[src/rtl/axi_wr_responder.sv]
// AXI write-channel responder: accepts one AW burst at a time, streams W beats
// into a simple memory write port, and pulses wr_done once per completed burst.
module axi_wr_responder #(
    parameter int unsigned AXI_DATA_WIDTH = 128,
    parameter int unsigned AXI_ADDR_WIDTH = 32
) (
    input  logic                      clk,
    input  logic                      reset,
    input  logic                      axi_aw_req_en,
    input  logic [7:0]                axi_aw_burst_len,
    input  logic [AXI_ADDR_WIDTH-1:0] axi_aw_addr,
    output logic                      axi_aw_ready,
    input  logic [AXI_DATA_WIDTH-1:0] axi_w_data,
    input  logic                      axi_w_valid,
    input  logic                      axi_w_last,
    output logic                      axi_w_ready,
    input  logic                      w_stall,
    output logic                      mem_wr_en,
    output logic [AXI_ADDR_WIDTH-1:0] mem_wr_addr,
    output logic [AXI_DATA_WIDTH-1:0] mem_wr_data,
    output logic                      wr_done,
    output logic [15:0]               burst_cnt,
    output logic                      last_err,
    output logic                      addr_err
);

    localparam int unsigned BYTES = AXI_DATA_WIDTH / 8;
    localparam int unsigned LSB   = $clog2(BYTES);

    typedef enum logic [1:0] {IDLE, DATA, RESP} state_t;

    state_t                    state;
    logic [7:0]                len;
    logic [7:0]                beat_cnt;
    logic [AXI_ADDR_WIDTH-1:0] addr;
    logic                      w_hs;
    logic                      final_beat;

    assign axi_w_ready = (state == DATA) && !w_stall;
    assign w_hs        = axi_w_ready && axi_w_valid;
    assign final_beat  = (beat_cnt == len);

    always_ff @(posedge clk or negedge reset) begin
        if (!reset) begin
            state        <= IDLE;
            axi_aw_ready <= 1'b0;
            len          <= '0;
            beat_cnt     <= '0;
            addr         <= '0;
            mem_wr_en    <= 1'b0;
            mem_wr_addr  <= '0;
            mem_wr_data  <= '0;
            wr_done      <= 1'b0;
            burst_cnt    <= '0;
            last_err     <= 1'b0;
            addr_err     <= 1'b0;
        end else begin
            mem_wr_en <= 1'b0;
            wr_done   <= 1'b0;
            unique case (state)
                IDLE: begin
                    if (axi_aw_req_en && axi_aw_ready) begin
                        state        <= DATA;
                        axi_aw_ready <= 1'b0;
                        len          <= axi_aw_burst_len;
                        addr         <= axi_aw_addr;
                        beat_cnt     <= '0;
                        if (axi_aw_addr[LSB-1:0] != '0) addr_err <= 1'b1;
                    end else begin
                        axi_aw_ready <= 1'b1;
                    end
                end
                DATA: begin
                    if (w_hs) begin
                        mem_wr_en   <= 1'b1;
                        mem_wr_addr <= addr;
                        mem_wr_data <= axi_w_data;
                        addr        <= addr + AXI_ADDR_WIDTH'(BYTES);
                        beat_cnt    <= beat_cnt + 8'd1;
                        if (axi_w_last != final_beat) last_err <= 1'b1;
                        // Termination follows the beat counter; axi_w_last is only audited.
                        if (final_beat) begin
                            state     <= RESP;
                            wr_done   <= 1'b1;
                            burst_cnt <= burst_cnt + 16'd1;
                        end
                    end
                end
                RESP: begin
                    state        <= IDLE;
                    axi_aw_ready <= 1'b1;
                end
                default: state <= IDLE;
            endcase
        end
    end

endmodule

[config.mk]
export PLATFORM = asap7
export DESIGN_NAME = axi_wr_responder
export DESIGN_NICKNAME = d
export VERILOG_FILES = /design/src/rtl/axi_wr_responder.sv
export SDC_FILE = /design/constraint.sdc
export NUM_CORES = 1
export LEC_CHECK = 0
export ABC_AREA = 1
export BUFFER_PORTS_ARGS = -buffer_cell BUFx3_ASAP7_75t_R
export CORE_ASPECT_RATIO = 1.75
export CORE_MARGIN = 1.5
export CORE_UTILIZATION = 40
export CORNER = BC
export DETAILED_ROUTE_END_ITERATION = 12
export GPL_ROUTABILITY_DRIVEN = 0
export PLACE_DENSITY = 0.7
export SLEW_MARGIN = 10
export SYNTH_ARGS = -nofsm -noshare
export SYNTH_HDL_FRONTEND = slang
export SYNTH_SLANG_ARGS = --single-unit
[constraint.sdc]
# times in ps, capacitances in fF
create_clock -name clk -period 450 [get_ports clk]
set_input_delay 67.5 -clock clk [delete_from_list [all_inputs] [get_ports clk]]
set_output_delay 67.5 -clock clk [all_outputs]
set_load 1 [all_outputs]
Word-level counts from Yosys, hierarchy flattened
Cells that the tools add are included.

cells by class
  $add $sub $neg = 3
  equal/unequal tests = 7
  multiplexer cells = 17
  reductions and logical operators = 15

operator list
  kind                                                 count
  two-way mux 32 bit                                   2
  case mux 32 bit (2 select lines)                     1
  adder 32 x 5 -> 32 bit, second input constant        1
  adder 16 x 1 -> 16 bit, second input constant        1
  two-way mux 8 bit                                    2
  case mux 8 bit (2 select lines)                      1
  AND reduction 3 bit                                  5
  adder 8 x 1 -> 8 bit, second input constant          1
  equality test 8 bit                                  1
  two-way mux 1 bit                                    6
  two-way mux 2 bit                                    3
  != test 2 bit, second input constant                 3
  case mux 2 bit (2 select lines)                      1
  AND reduction 2 bit                                  2
  nonzero test 2 bit                                   2
  nonzero test 4 bit                                   1
  logical AND 1 bit                                    3
  equality test 2 x 1 -> 1 bit, second input constant  1
  equality test 2 bit, second input constant           1
  zero test 2 bit                                      1
  case mux 1 bit (2 select lines)                      1
  zero test 1 bit                                      1
  != test 1 bit                                        1

storage, ports and cells
  register bits after elaboration = 231
  input bits = 174
  output and inout port bits = 182
  logic and storage cells = 54

Longest topological paths before layout
Gate-level depths: netlist of run 1.

  depth after elaboration = 5
  mapped depth = 9
  depth with buffers taken out = 9

Least setup slack after synthesis of run 1
No wires, ideal clock.

  kind = input-to-reg
  start point = input port axi_aw_req_en
  end point = register addr[25]
  setup time = 15.1 ps
  data arrival time = 192.6 ps
  required time = 434.9 ps
  setup slack = 242.3 ps
  stages on the path = 7
  path buffers = 2
  cell sequence = AND4x1 > INVx1 > NAND2x1 > BUFx2 > BUFx4f > OAI21x1 > OAI21x1

on the way
  cells in the longest elaborated chain, start to end = 3

ends and longest elaborated chain
  element                               RTL line  source
  start: declaration                    9         input logic axi_aw_req_en,
  logical AND 1 bit                     62        if (axi_aw_req_en && axi_aw_ready) begin
  != test 2 bit (no source line)        n/a
  AND reduction 3 bit (no source line)  n/a
  end signal: assignment                66        addr <= axi_aw_addr;
  end signal: assignment                78        addr <= addr + AXI_ADDR_WIDTH'(BYTES);
  end: declaration                      35        logic [AXI_ADDR_WIDTH-1:0] addr;

Every way passes these cells.
A chain may end at the register's enable or synchronous reset.

Worst setup path in the final report of run 1
  start point = register state[0]
  end point = output port axi_w_ready

on the way
  cells in the longest elaborated chain, start to end = 2

ends and longest elaborated chain
  element                       RTL line  source
  start: declaration            32        state_t state;
  start signal: assignment      45        state <= IDLE;
  start signal: assignment      63        state <= DATA;
  start signal: assignment      83        state <= RESP;
  equality test 2 x 1 -> 1 bit  39        assign axi_w_ready = (state == DATA) && !w_stall;
  logical AND 1 bit             39
  end: declaration              16        output logic axi_w_ready,

Every way passes these cells.

==> impl_metrics.py, run 1 <==
metrics = {
    "cts": {
        "insertion_delay_ps": 63,
        "htreeDepth": 1,
        "path_clk_slew_ps": 16,
        "cts_tree": "built",
        "numCtsBuffers": 13,
        "post_cts_resize_count": 0,
        "cts.sink_count": 231,
        "cts_root_buf": "BUFx8",
        "cts_hold_buf": 0,
        "clockBufferDepth": 3,
        "post-cts-setup-buffers": 0,
    },
    "drt": {
        "totalWireLength_um": 4240,
        "via_count": 12400,
        "wl_per_cell_um": 2.20,
        "drt_iter0_markers": 324,
        "drt.antenna.violating_nets": 0,
        "drt_pass1_iterations": 4,
        "drc": 0,
        "vias_per_cell": 6.42,
    },
    "critical_path": {
        "cp_num_buf_inv": 3,
        "crit_family": "buffers and inverters",
        "arrival_ps": 290,
        "crit_slowest_cell": "DFFASRHQNx1",
        "worstPathCellList": "INVx2 -> NAND2x1 -> NOR2x2 -> BUFx6f -> BUFx3",
        "crit_path_end_kind": "output port",
        "path_max_fanout": 129,
        "path_class": "reg2out",
        "critPathRequiredTime_ps": 383,
        "critical-path-max-stage-delay_ps": 49,
        "startpoint_type": "flop",
    },
    "floorplan": {
        "die_h_um": 30.0,
        "die-area_sq_um": 554,
        "start_util_pct": 40.6,
        "std_cell_rows": 99,
        "die_w_um": 18.4,
        "core_sq_um": 411,
        "ioPinCount": 356,
    },
    "yosys": {
        "ys_ff_latch": 231,
        "netlist_area_sq_um": 167,
        "synth.avg_cell_area_sq_um": 0.142,
        "yosysTopAreaCellShare_pct": 52.5,
        "synth_cells": 1179,
        "ys_top_cells_by_area": "DFFASRHQNx1 (52%), AO21x1 (10%), AND3x1 (7.2%), INVx1 (5.4%), NOR2x1 (5.2%)",
        "ys.warnings.count": 1,
        "yosysSeqAreaShare_pct": 52.5,
        "synth_largest_area_cell": "DFFASRHQNx1",
        "yosysUniqueCellTypes": 31,
    },
    "final_layout": {
        "multi_input_area_sq_um": 64.9,
        "ff_latch_area_sq_um": 87.6,
        "diodes": 0,
        "drive_gt1_share_pct": 26.3,
        "fin_cells": 1929,
        "fill_cells": 2108,
        "fin_nets": 1899,
        "areaGrowthSynthToFinish_pct": 28.7,
    },
    "timing": {
        "tns_ps": 0,
        "post-route-period-util_pct": 79.3,
        "fmax_mhz": 2800,
        "clock_skew_ps": 5.24,
        "hold_viol_final": 0,
        "fin_crit_ps": 357,
        "rsz0062_at_grt": "false",
        "slew_viol_final": 0,
        "maxSlewHeadroom_pct": 11.9,
        "setup_violations": 0,
        "worst_pin_slew_ps": 282,
    },
    "global_routing": {
        "grt_use_total_pct": 8.96,
        "grt_max_degree": 130,
        "grt_overflow": 0,
        "grt_pass1_vias": 11400,
        "grt_pass1_wl_um": 6460,
    },
    "placement": {
        "port_buffers": 355,
        "post-dp-hpwl_um": 3200,
        "dp_cells": 1908,
    },
    "min_path": {
        "hp-class": "in2reg",
    },
    "power": {
        "ir_drop_uv": 6340,
        "p_leak_nw": 101,
        "power_density_mw_per_mm2": 15000,
    },
    "job": {
        "maxCapViolCount": 0,
    },
    "run_status": {
        "status": "finished, final reports clean",
    },
}
[cells by family (layout without fill, tap and decap cells)]
kind of cell | Yosys count | in the layout | share of synthesized area (%)
DFF | 231 | 231 | 52.5
buffers and inverters | 277 | 599 | 8.62
xor gates and xnor gates | 22 | 22 | 2.11
and+or+nand+nor | 355 | 355 | 19.5
other | 1 | 231 | 0.0262
AOI/OAI and AO/OA | 293 | 293 | 17.3
[flip-flops by register name, indices dropped and copies added (netlist names)]
| signal | cells |
|---|---|
| state | 2 |
| last_err | 1 |
| addr | 32 |
| mem_wr_addr | 32 |
| len | 8 |
| mem_wr_data | 128 |
| wr_done | 1 |
| addr_err | 1 |
| axi_aw_ready | 1 |
| beat_cnt | 8 |
| burst_cnt | 16 |
| mem_wr_en | 1 |
[worst register-to-register path: stages, from the launching register on]
cell         delay, ps
DFFASRHQNx1         49
INVx2               10
NAND2x1             15
BUFx3               41
INVx1               87
BUFx3               52
OAI21x1             14
NOR2x1              10
OAI21x1              9
[metal layers]
layer / GRT usage [%] / routed length [um]
M7: 0 / 0
M6: 0 / 0
M5: 2.65 / 188
M4: 3.78 / 534
M3: 17.5 / 1970
M2: 20.3 / 1540
[layout by cell type, fill, tap and decap left out]
| cell | instances |
|---|---|
| AO21x1 | 192 |
| INVx2 | 2 |
| TIEHIx1 | 231 |
| NOR3x2 | 1 |
| AND3x1 | 137 |
| BUFx2 | 2 |
| NOR2x1 | 99 |
| BUFx6f | 4 |
| OAI22x1 | 6 |
| OA21x2 | 12 |
| OAI21x1 | 57 |
| NOR3x1 | 4 |
| INVx5 | 2 |
| AOI21x1 | 19 |
| NAND2x1 | 75 |
| BUFx4 | 1 |
| NAND3x1 | 9 |
| NOR2x2 | 3 |
| AND2x2 | 7 |
| OR4x1 | 2 |
| XNOR2x2 | 4 |
| BUFx8 | 4 |
| BUFx12 | 1 |
| AO22x1 | 2 |
| BUFx16f | 10 |
| INVx1 | 206 |
| AOI22x1 | 4 |
| AOI221x1 | 1 |
| INVx4 | 1 |
| AND4x1 | 1 |
| NAND2x2 | 3 |
| XOR2x2 | 18 |
| DFFASRHQNx1 | 231 |
| INVx3 | 2 |
| BUFx3 | 364 |
| OR2x2 | 14 |
[layout make-up]
cell class	instances	share of cell area (%)
sequential	231	40.8
multi-input combinational	670	30.2
tie	231	4.70
clock inverter	4	0.163
timing repair buffer	369	15.1
inverter	209	4.29
tap	198	2.69
clock buffer	17	2.00
[power by group]
group | total (mW) | internal, mW | switching (mW)
Clock | 0.536 | 0.269 | 0.267
Sequential | 1.31 | 1.11 | 0.198
Combinational | 1.38 | 0.713 | 0.667
[path summary, 6_finish.rpt]
path / start / to / slack (ps) / depth (start not counted)
worst min-delay path: axi_aw_burst_len[4] / len[4] / 16 / 2
worst max-delay path: state[0] / axi_w_ready / 93 / 5
max in group asynchronous: reset / mem_wr_data[61] / 289 / 2
worst max register to register: state[0] / addr[27] / 150 / 8
worst min register to register: last_err / last_err / 38 / 1
min in group asynchronous: reset / mem_wr_addr[19] / 18 / 1
[stage by stage]
stage                     total power, mW  instance area (sq um)  setup slack, ps  hold WS (ps)  utilization, %
after CTS                            3.25                    215              119          12.4            52.2
final                                3.23                    215             92.9          16.2            52.2
after global routing                 3.34                    215             78.9          13.0            52.2
after global placement               2.70                    210              145          37.1            51.1
after floorplan                      2.21                    177              242          35.8               -
after detailed placement             2.71                    210              146          38.0            51.1
[synth_stat cells]
library cell and n:
OR2x2 14, AOI22x1 4, AND4x1 1, NAND3x1 9, INVx2 2, OAI22x1 6
OR4x1 2, INVx4 1, NAND2x1 76, BUFx3 1, OAI21x1 57, NOR2x1 99
XNOR2x2 4, XOR2x2 18, TIEHIx1 1, AOI221x1 1, INVx1 206, NOR3x1 4
AND2x2 7, AO22x1 2, DFFASRHQNx1 231, AND3x1 137, BUFx6f 1, BUFx2 63
AOI21x1 19, NOR2x2 3, NOR3x2 1, NAND2x2 2, AO21x1 192, OA21x2 12
BUFx4f 3
Power figures use the tool's default switching activity.
==> run 2, diff against run 1 <==
--- a/config.mk
+++ b/config.mk
@@ -13,7 +13,7 @@
 export CORNER = BC
 export DETAILED_ROUTE_END_ITERATION = 12
 export GPL_ROUTABILITY_DRIVEN = 0
-export PLACE_DENSITY = 0.7
+export PLACE_DENSITY = 0.72
 export SLEW_MARGIN = 10
 export SYNTH_ARGS = -nofsm -noshare
 export SYNTH_HDL_FRONTEND = slang
==> constraint.sdc (replaced) <==
# times in ps, capacitances in fF
create_clock -name clk -period 296 [get_ports clk]
set_input_delay 44.4 -clock clk [delete_from_list [all_inputs] [get_ports clk]]
set_output_delay 44.4 -clock clk [all_outputs]
set_load 1 [all_outputs]
==> run 2 against run 1 <==
Setup slack lost 85 ps. Core utilization up 1.7 points. Register-to-register slack got worse by 130 ps. Sequential power up 52%. Critical path type unchanged. Clock-buffer cell count is 1 higher. Clock skew down 0.16 ps.
==> impl_metrics.py, run 2 (synthesis gave the netlist of run 1 again) <==
metrics = {
    "critical_path": {
        "arrival_ps": 244,
        "startpoint_type": "flop",
        "crit_end": "axi_w_ready",
        "crit_path_start": "state[0]",
        "path_class": "reg2out",
        "crit_path_end_kind": "output port",
        "reg2reg_slack_ps": 24,
        "reg2regPathDepth": 8,
        "path_max_fanout": 72,
        "r2r-end": "addr[10]",
        "critPathRequiredTime_ps": 252,
        "r2r-start": "state[0]",
        "critical-path-max-stage-delay_ps": 49,
        "worstPathCellList": "INVx2 -> NAND2x1 -> NOR2x2 -> BUFx6f -> BUFx3",
        "crit_slowest_cell": "DFFASRHQNx1",
    },
    "global_routing": {
        "grt_pass1_vias": 11600,
        "grt_max_degree": 79,
        "grt_pass1_wl_um": 6460,
        "grt_use_total_pct": 8.94,
        "grt_overflow": 0,
    },
    "floorplan": {
        "ioPinCount": 356,
        "core_sq_um": 411,
        "die_w_um": 18.4,
        "die-area_sq_um": 554,
        "die_h_um": 30.0,
        "std_cell_rows": 99,
        "start_util_pct": 40.6,
    },
    "final_layout": {
        "mostFrequentLayoutCells": "BUFx3 (369), DFFASRHQNx1 (231), TIEHIx1 (231)",
        "fin_nets": 1982,
        "largestRegisters": "mem_wr_data: 128 flops, addr: 32 flops, mem_wr_addr: 32 flops",
        "areaGrowthSynthToFinish_pct": 32.9,
        "fill_cells": 2066,
        "largest_reg_flops": 128,
        "diodes": 0,
        "top_register": "mem_wr_data",
        "mostFrequentLayoutCell": "BUFx3",
        "fin_cells": 2012,
        "drive_gt1_share_pct": 29.7,
    },
    "cts": {
        "htreeDepth": 1,
        "cts_hold_buf": 55,
        "cts.sink_count": 231,
        "post_cts_resize_count": 0,
        "cts_tree": "built",
        "path_clk_slew_ps": 16,
        "clockBufferDepth": 3,
        "post-cts-setup-buffers": 0,
        "cts_root_buf": "BUFx8",
        "numCtsBuffers": 13,
        "insertion_delay_ps": 61,
    },
    "power": {
        "ir_drop_uv": 8190,
        "power_density_mw_per_mm2": 22500,
        "power.switching_mw": 1.73,
        "internal_power_mw": 3.25,
        "sw_frac_of_total_pct": 34.8,
        "p_clk_share_pct": 17.6,
        "p_seq_share_pct": 39.9,
        "p_leak_nw": 106,
        "power_frac_comb_pct": 42.5,
    },
    "drt": {
        "drt.antenna.violating_nets": 0,
        "via_count": 12600,
        "wl_per_cell_um": 2.13,
        "vias_per_cell": 6.28,
        "m2Wirelength_um": 1540,
        "drt_iter0_markers": 384,
        "m4WireLength_um": 543,
        "drt_pass1_iterations": 3,
        "drc": 0,
        "wl_m3_um": 2020,
        "totalWireLength_um": 4280,
    },
    "timing": {
        "post-route-period-util_pct": 97.3,
        "hold_viol_final": 0,
        "fmax_mhz": 3470,
        "worst_pin_slew_ps": 189,
        "tns_ps": 0,
        "fin_crit_ps": 288,
        "slew_viol_final": 0,
        "maxSlewHeadroom_pct": 41.0,
        "setup_violations": 0,
        "clock_skew_ps": 5.08,
        "rsz0062_at_grt": "false",
    },
    "min_path": {
        "hp-class": "in2reg",
    },
    "placement": {
        "dp_cells": 1915,
        "post-dp-hpwl_um": 3260,
        "port_buffers": 355,
    },
    "job": {
        "maxCapViolCount": 0,
    },
    "run_status": {
        "status": "finished, final reports clean",
    },
}
==> run 2: layout make-up <==
cell class	count	area [sq um]	area share, %
Sequential cell	231	87.6	39.5
Clock inverter	3	0.481	0.217
Tie cell	231	10.1	4.56
Clock buffer	18	4.84	2.18
Tap cell	198	5.77	2.60
Inverter	209	9.21	4.16
Multi-Input combinational cell	670	64.9	29.3
Timing Repair Buffer	452	38.8	17.5
==> run 2: metal layers <==
layer / GRT usage, % / up-vias / share of wire (%)
M1: - / 4753 / -
M2: 20.2 / 6897 / 36
M3: 17.7 / 848 / 47
M7: 0 / - / 0
M5: 2.36 / 0 / 4.0
M6: 0 / 0 / 0
M4: 3.75 / 132 / 13
==> run 2: worst min path at each step <==
stage | startpoint | to | slack [ps] | cells past startpoint
6_report | axi_w_data[59] | mem_wr_data[59] | 2 | 3
5_1_grt | axi_w_data[3] | mem_wr_data[3] | 0.02 | 3
4_1_cts | axi_w_data[61] | mem_wr_data[61] | 0.01 | 3
3_5_place_dp | last_err | last_err | 37 | 1
3_3_place_gp | last_err | last_err | 37 | 1
2_1_floorplan | reset | addr[0] | 27 | 0
==> run 2: power by group through the flow <==
| stage | logic (mW) | registers, mW | clock network (mW) |
|---|---|---|---|
| floorplan | 1.39 | 1.97 | 0 |
| global placement | 2.08 | 2.02 | 0 |
| detailed placement | 2.10 | 2.02 | 0 |
| CTS | 2.13 | 1.99 | 0.890 |
| global route | 2.22 | 2.01 | 0.919 |
| finish | 2.12 | 1.99 | 0.875 |
==> run 2: per-stage QoR <==
stage                     hold slack (ps)  power (mW)  util (%)  cell area [sq um]  setup slack, ps
after global routing               0.0208        5.16      53.9                222             2.05
after global placement               37.2        4.10      51.3                211             36.3
after floorplan                      27.5        3.36         -                177             93.9
after CTS                         0.00992        5.01      53.5                220             13.5
after detailed placement             37.2        4.12      51.3                211             31.8
final                                1.88        4.98      53.9                222             7.86
==> run 2: critical path: cells and delay by family, from the launching register on <==
family,cells,cell delay (ps)
buffers and inverters,3,66
flip-flops,1,49
AND/OR/NAND/NOR,2,41
==> run 3, diff against run 2 <==
--- a/config.mk
+++ b/config.mk
@@ -7,7 +7,6 @@
 export LEC_CHECK = 0
 export ABC_AREA = 1
 export BUFFER_PORTS_ARGS = -buffer_cell BUFx3_ASAP7_75t_R
-export CORE_ASPECT_RATIO = 1.75
 export CORE_MARGIN = 1.5
 export CORE_UTILIZATION = 40
 export CORNER = BC
==> run 3 against run 2 <==
Final cell count up 12%. Final area up 9.7%. Sequential share of layout area is 3.5 points lower. Global-route usage rose by 0.86 points. Flip-flop and latch count is the same. Core utilization is 4.9 points higher. Clock-buffer cell count up 28. Clock power up 29%. Non-clock buffer count rose by 269. Fmax increased by 3.7%. Critical path type unchanged. Critical endpoint unchanged.
==> impl_metrics.py, run 3 (synthesis gave the netlist of run 1 again) <==
metrics = {
    "run_status": {
        "status": "finished, final reports clean",
    },
    "final_layout": {
        "mostFrequentLayoutCell": "BUFx3",
        "fill_cells": 1925,
        "drive_gt1_share_pct": 39.6,
        "utilization_pct": 58.8,
        "top_register": "mem_wr_data",
        "fin_nets": 2266,
        "multi_input_area_sq_um": 64.9,
        "mostFrequentLayoutCells": "BUFx3 (365), BUFx2 (347), DFFASRHQNx1 (231), TIEHIx1 (231), INVx1 (206)",
        "areaGrowthSynthToFinish_pct": 45.7,
        "largestRegisters": "mem_wr_data: 128 flops, addr: 32 flops, mem_wr_addr: 32 flops",
        "fin_cells": 2263,
        "ff_latch_area_sq_um": 87.6,
        "diodes": 0,
        "largest_reg_flops": 128,
    },
    "critical_path": {
        "crit_end": "axi_w_ready",
        "cp.depth": 5,
        "critPathRequiredTime_ps": 252,
        "arrival_ps": 234,
        "r2r-start": "state[1]",
        "path_max_fanout": 36,
        "crit_path_start": "state[0]",
        "reg2regPathDepth": 6,
        "cp_num_buf_inv": 3,
        "r2r-end": "mem_wr_data[20]",
        "startpoint_type": "flop",
        "crit_family": "buffers and inverters",
        "reg2reg_slack_ps": 49,
        "crit_slowest_cell": "DFFASRHQNx1",
        "critical-path-max-stage-delay_ps": 48,
        "worstPathCellList": "INVx2 -> NAND2x1 -> NOR2x2 -> BUFx4f -> BUFx3",
        "path_class": "reg2out",
        "crit_path_end_kind": "output port",
    },
    "floorplan": {
        "die-area_sq_um": 549,
        "core_sq_um": 413,
        "ioPinCount": 356,
        "die_w_um": 23.4,
        "start_util_pct": 40.4,
        "std_cell_rows": 75,
        "die_h_um": 23.4,
    },
    "cts": {
        "numCtsBuffers": 28,
        "cts_tree": "built",
        "insertion_delay_ps": 75,
        "htreeDepth": 1,
        "cts.sink_count": 231,
        "post-cts-setup-buffers": 0,
        "path_clk_slew_ps": 13,
        "clockBufferDepth": 3,
        "cts_root_buf": "BUFx4",
    },
    "global_routing": {
        "grt_pass1_vias": 13100,
        "grt_overflow": 0,
        "grt_pass1_wl_um": 7130,
        "grt_max_degree": 129,
        "grt_use_total_pct": 9.80,
    },
    "drt": {
        "drt_iter0_markers": 404,
        "wl_m3_um": 2290,
        "totalWireLength_um": 4770,
        "wl_per_cell_um": 2.11,
        "via_count": 14500,
        "vias_per_cell": 6.40,
        "m2Wirelength_um": 1660,
        "m4WireLength_um": 606,
        "drt_pass1_iterations": 4,
        "drc": 0,
        "drt.antenna.violating_nets": 0,
    },
    "timing": {
        "maxSlewHeadroom_pct": 51.0,
        "fmax_mhz": 3600,
        "setup_violations": 0,
        "rsz0062_at_grt": "false",
        "clock_skew_ps": 5.92,
        "post-route-period-util_pct": 93.9,
        "tns_ps": 0,
        "whs_ps": 5.98,
        "hold_viol_final": 0,
        "worst_pin_slew_ps": 157,
        "slew_viol_final": 0,
        "fin_crit_ps": 278,
    },
    "job": {
        "maxCapViolCount": 0,
    },
    "min_path": {
        "hp-class": "in2reg",
    },
    "power": {
        "ir_drop_uv": 5620,
        "power_density_mw_per_mm2": 22100,
        "p_leak_nw": 120,
    },
    "placement": {
        "post-dp-hpwl_um": 3120,
        "port_buffers": 355,
        "dp_cells": 1867,
    },
}
-- run 3: changes by cell type in the layout (fill, tap and decap cells not counted), sizes merged --
cell     delta
INV         +3
BUF       +297
CKINVDC     -1
-- run 3: repair_timing --
action | 4_1_cts | 5_1_grt
gates resized for setup | 0 | 2
hold endpoints to repair | 202 | 47
hold buffers | 297 | 47
endpoints found under the setup margin | 0 | 1
-- run 3: metrics by stage --
stage	power (mW)	setup slack, ps	cell area [sq um]
finish	5.37	18.1	243
global route	5.55	5.27	243
CTS	5.35	10.2	239
detailed placement	4.11	57.7	210
global placement	4.09	61.2	210
floorplan	3.36	93.9	177
-- run 3: cell type report --
cell class	count	share of cell area [%]
inverter	209	3.79
sequential	231	36.0
multi-input combinational	670	26.7
clock inverter	5	0.162
tap	150	1.80
timing repair buffer	721	24.2
clock buffer	46	3.19
tie	231	4.16
-- run 3: routing by layer --
metal	GRT usage, %	share of wire (%)	vias to the layer above
M2	23.0	35	7760
M7	0	0	-
M3	19.4	48	1173
M5	2.52	4.3	2
M4	3.16	13	219
M6	0.133	0.13	0
M1	-	-	5336
-- run 3: worst min-delay path by stage --
stage                                from                to  slack, ps  cells after the start
after global placement           last_err          last_err         37                      1
after CTS                 axi_w_data[125]  mem_wr_data[125]      0.003                      4
after floorplan                     reset           addr[0]         27                      0
final                     axi_w_data[116]  mem_wr_data[116]          6                      4
after global routing      axi_w_data[116]  mem_wr_data[116]       -0.3                      4
after detailed placement         last_err          last_err         38                      1
-- run 3: worst register-to-register path: stages, from the launching register on --
cell and delay [ps]:
DFFASRHQNx1 50, NAND2x1 25, NOR2x2 18, NAND2x2 30, BUFx6f 26, BUFx3 42, AO21x1 38
-- run 3: power breakdown --
group | switching (mW) | leakage (nW) | internal [mW]
logic | 1.07 | 86.9 | 1.17
registers | 0.308 | 26.4 | 1.69
clock network | 0.446 | 7.03 | 0.683
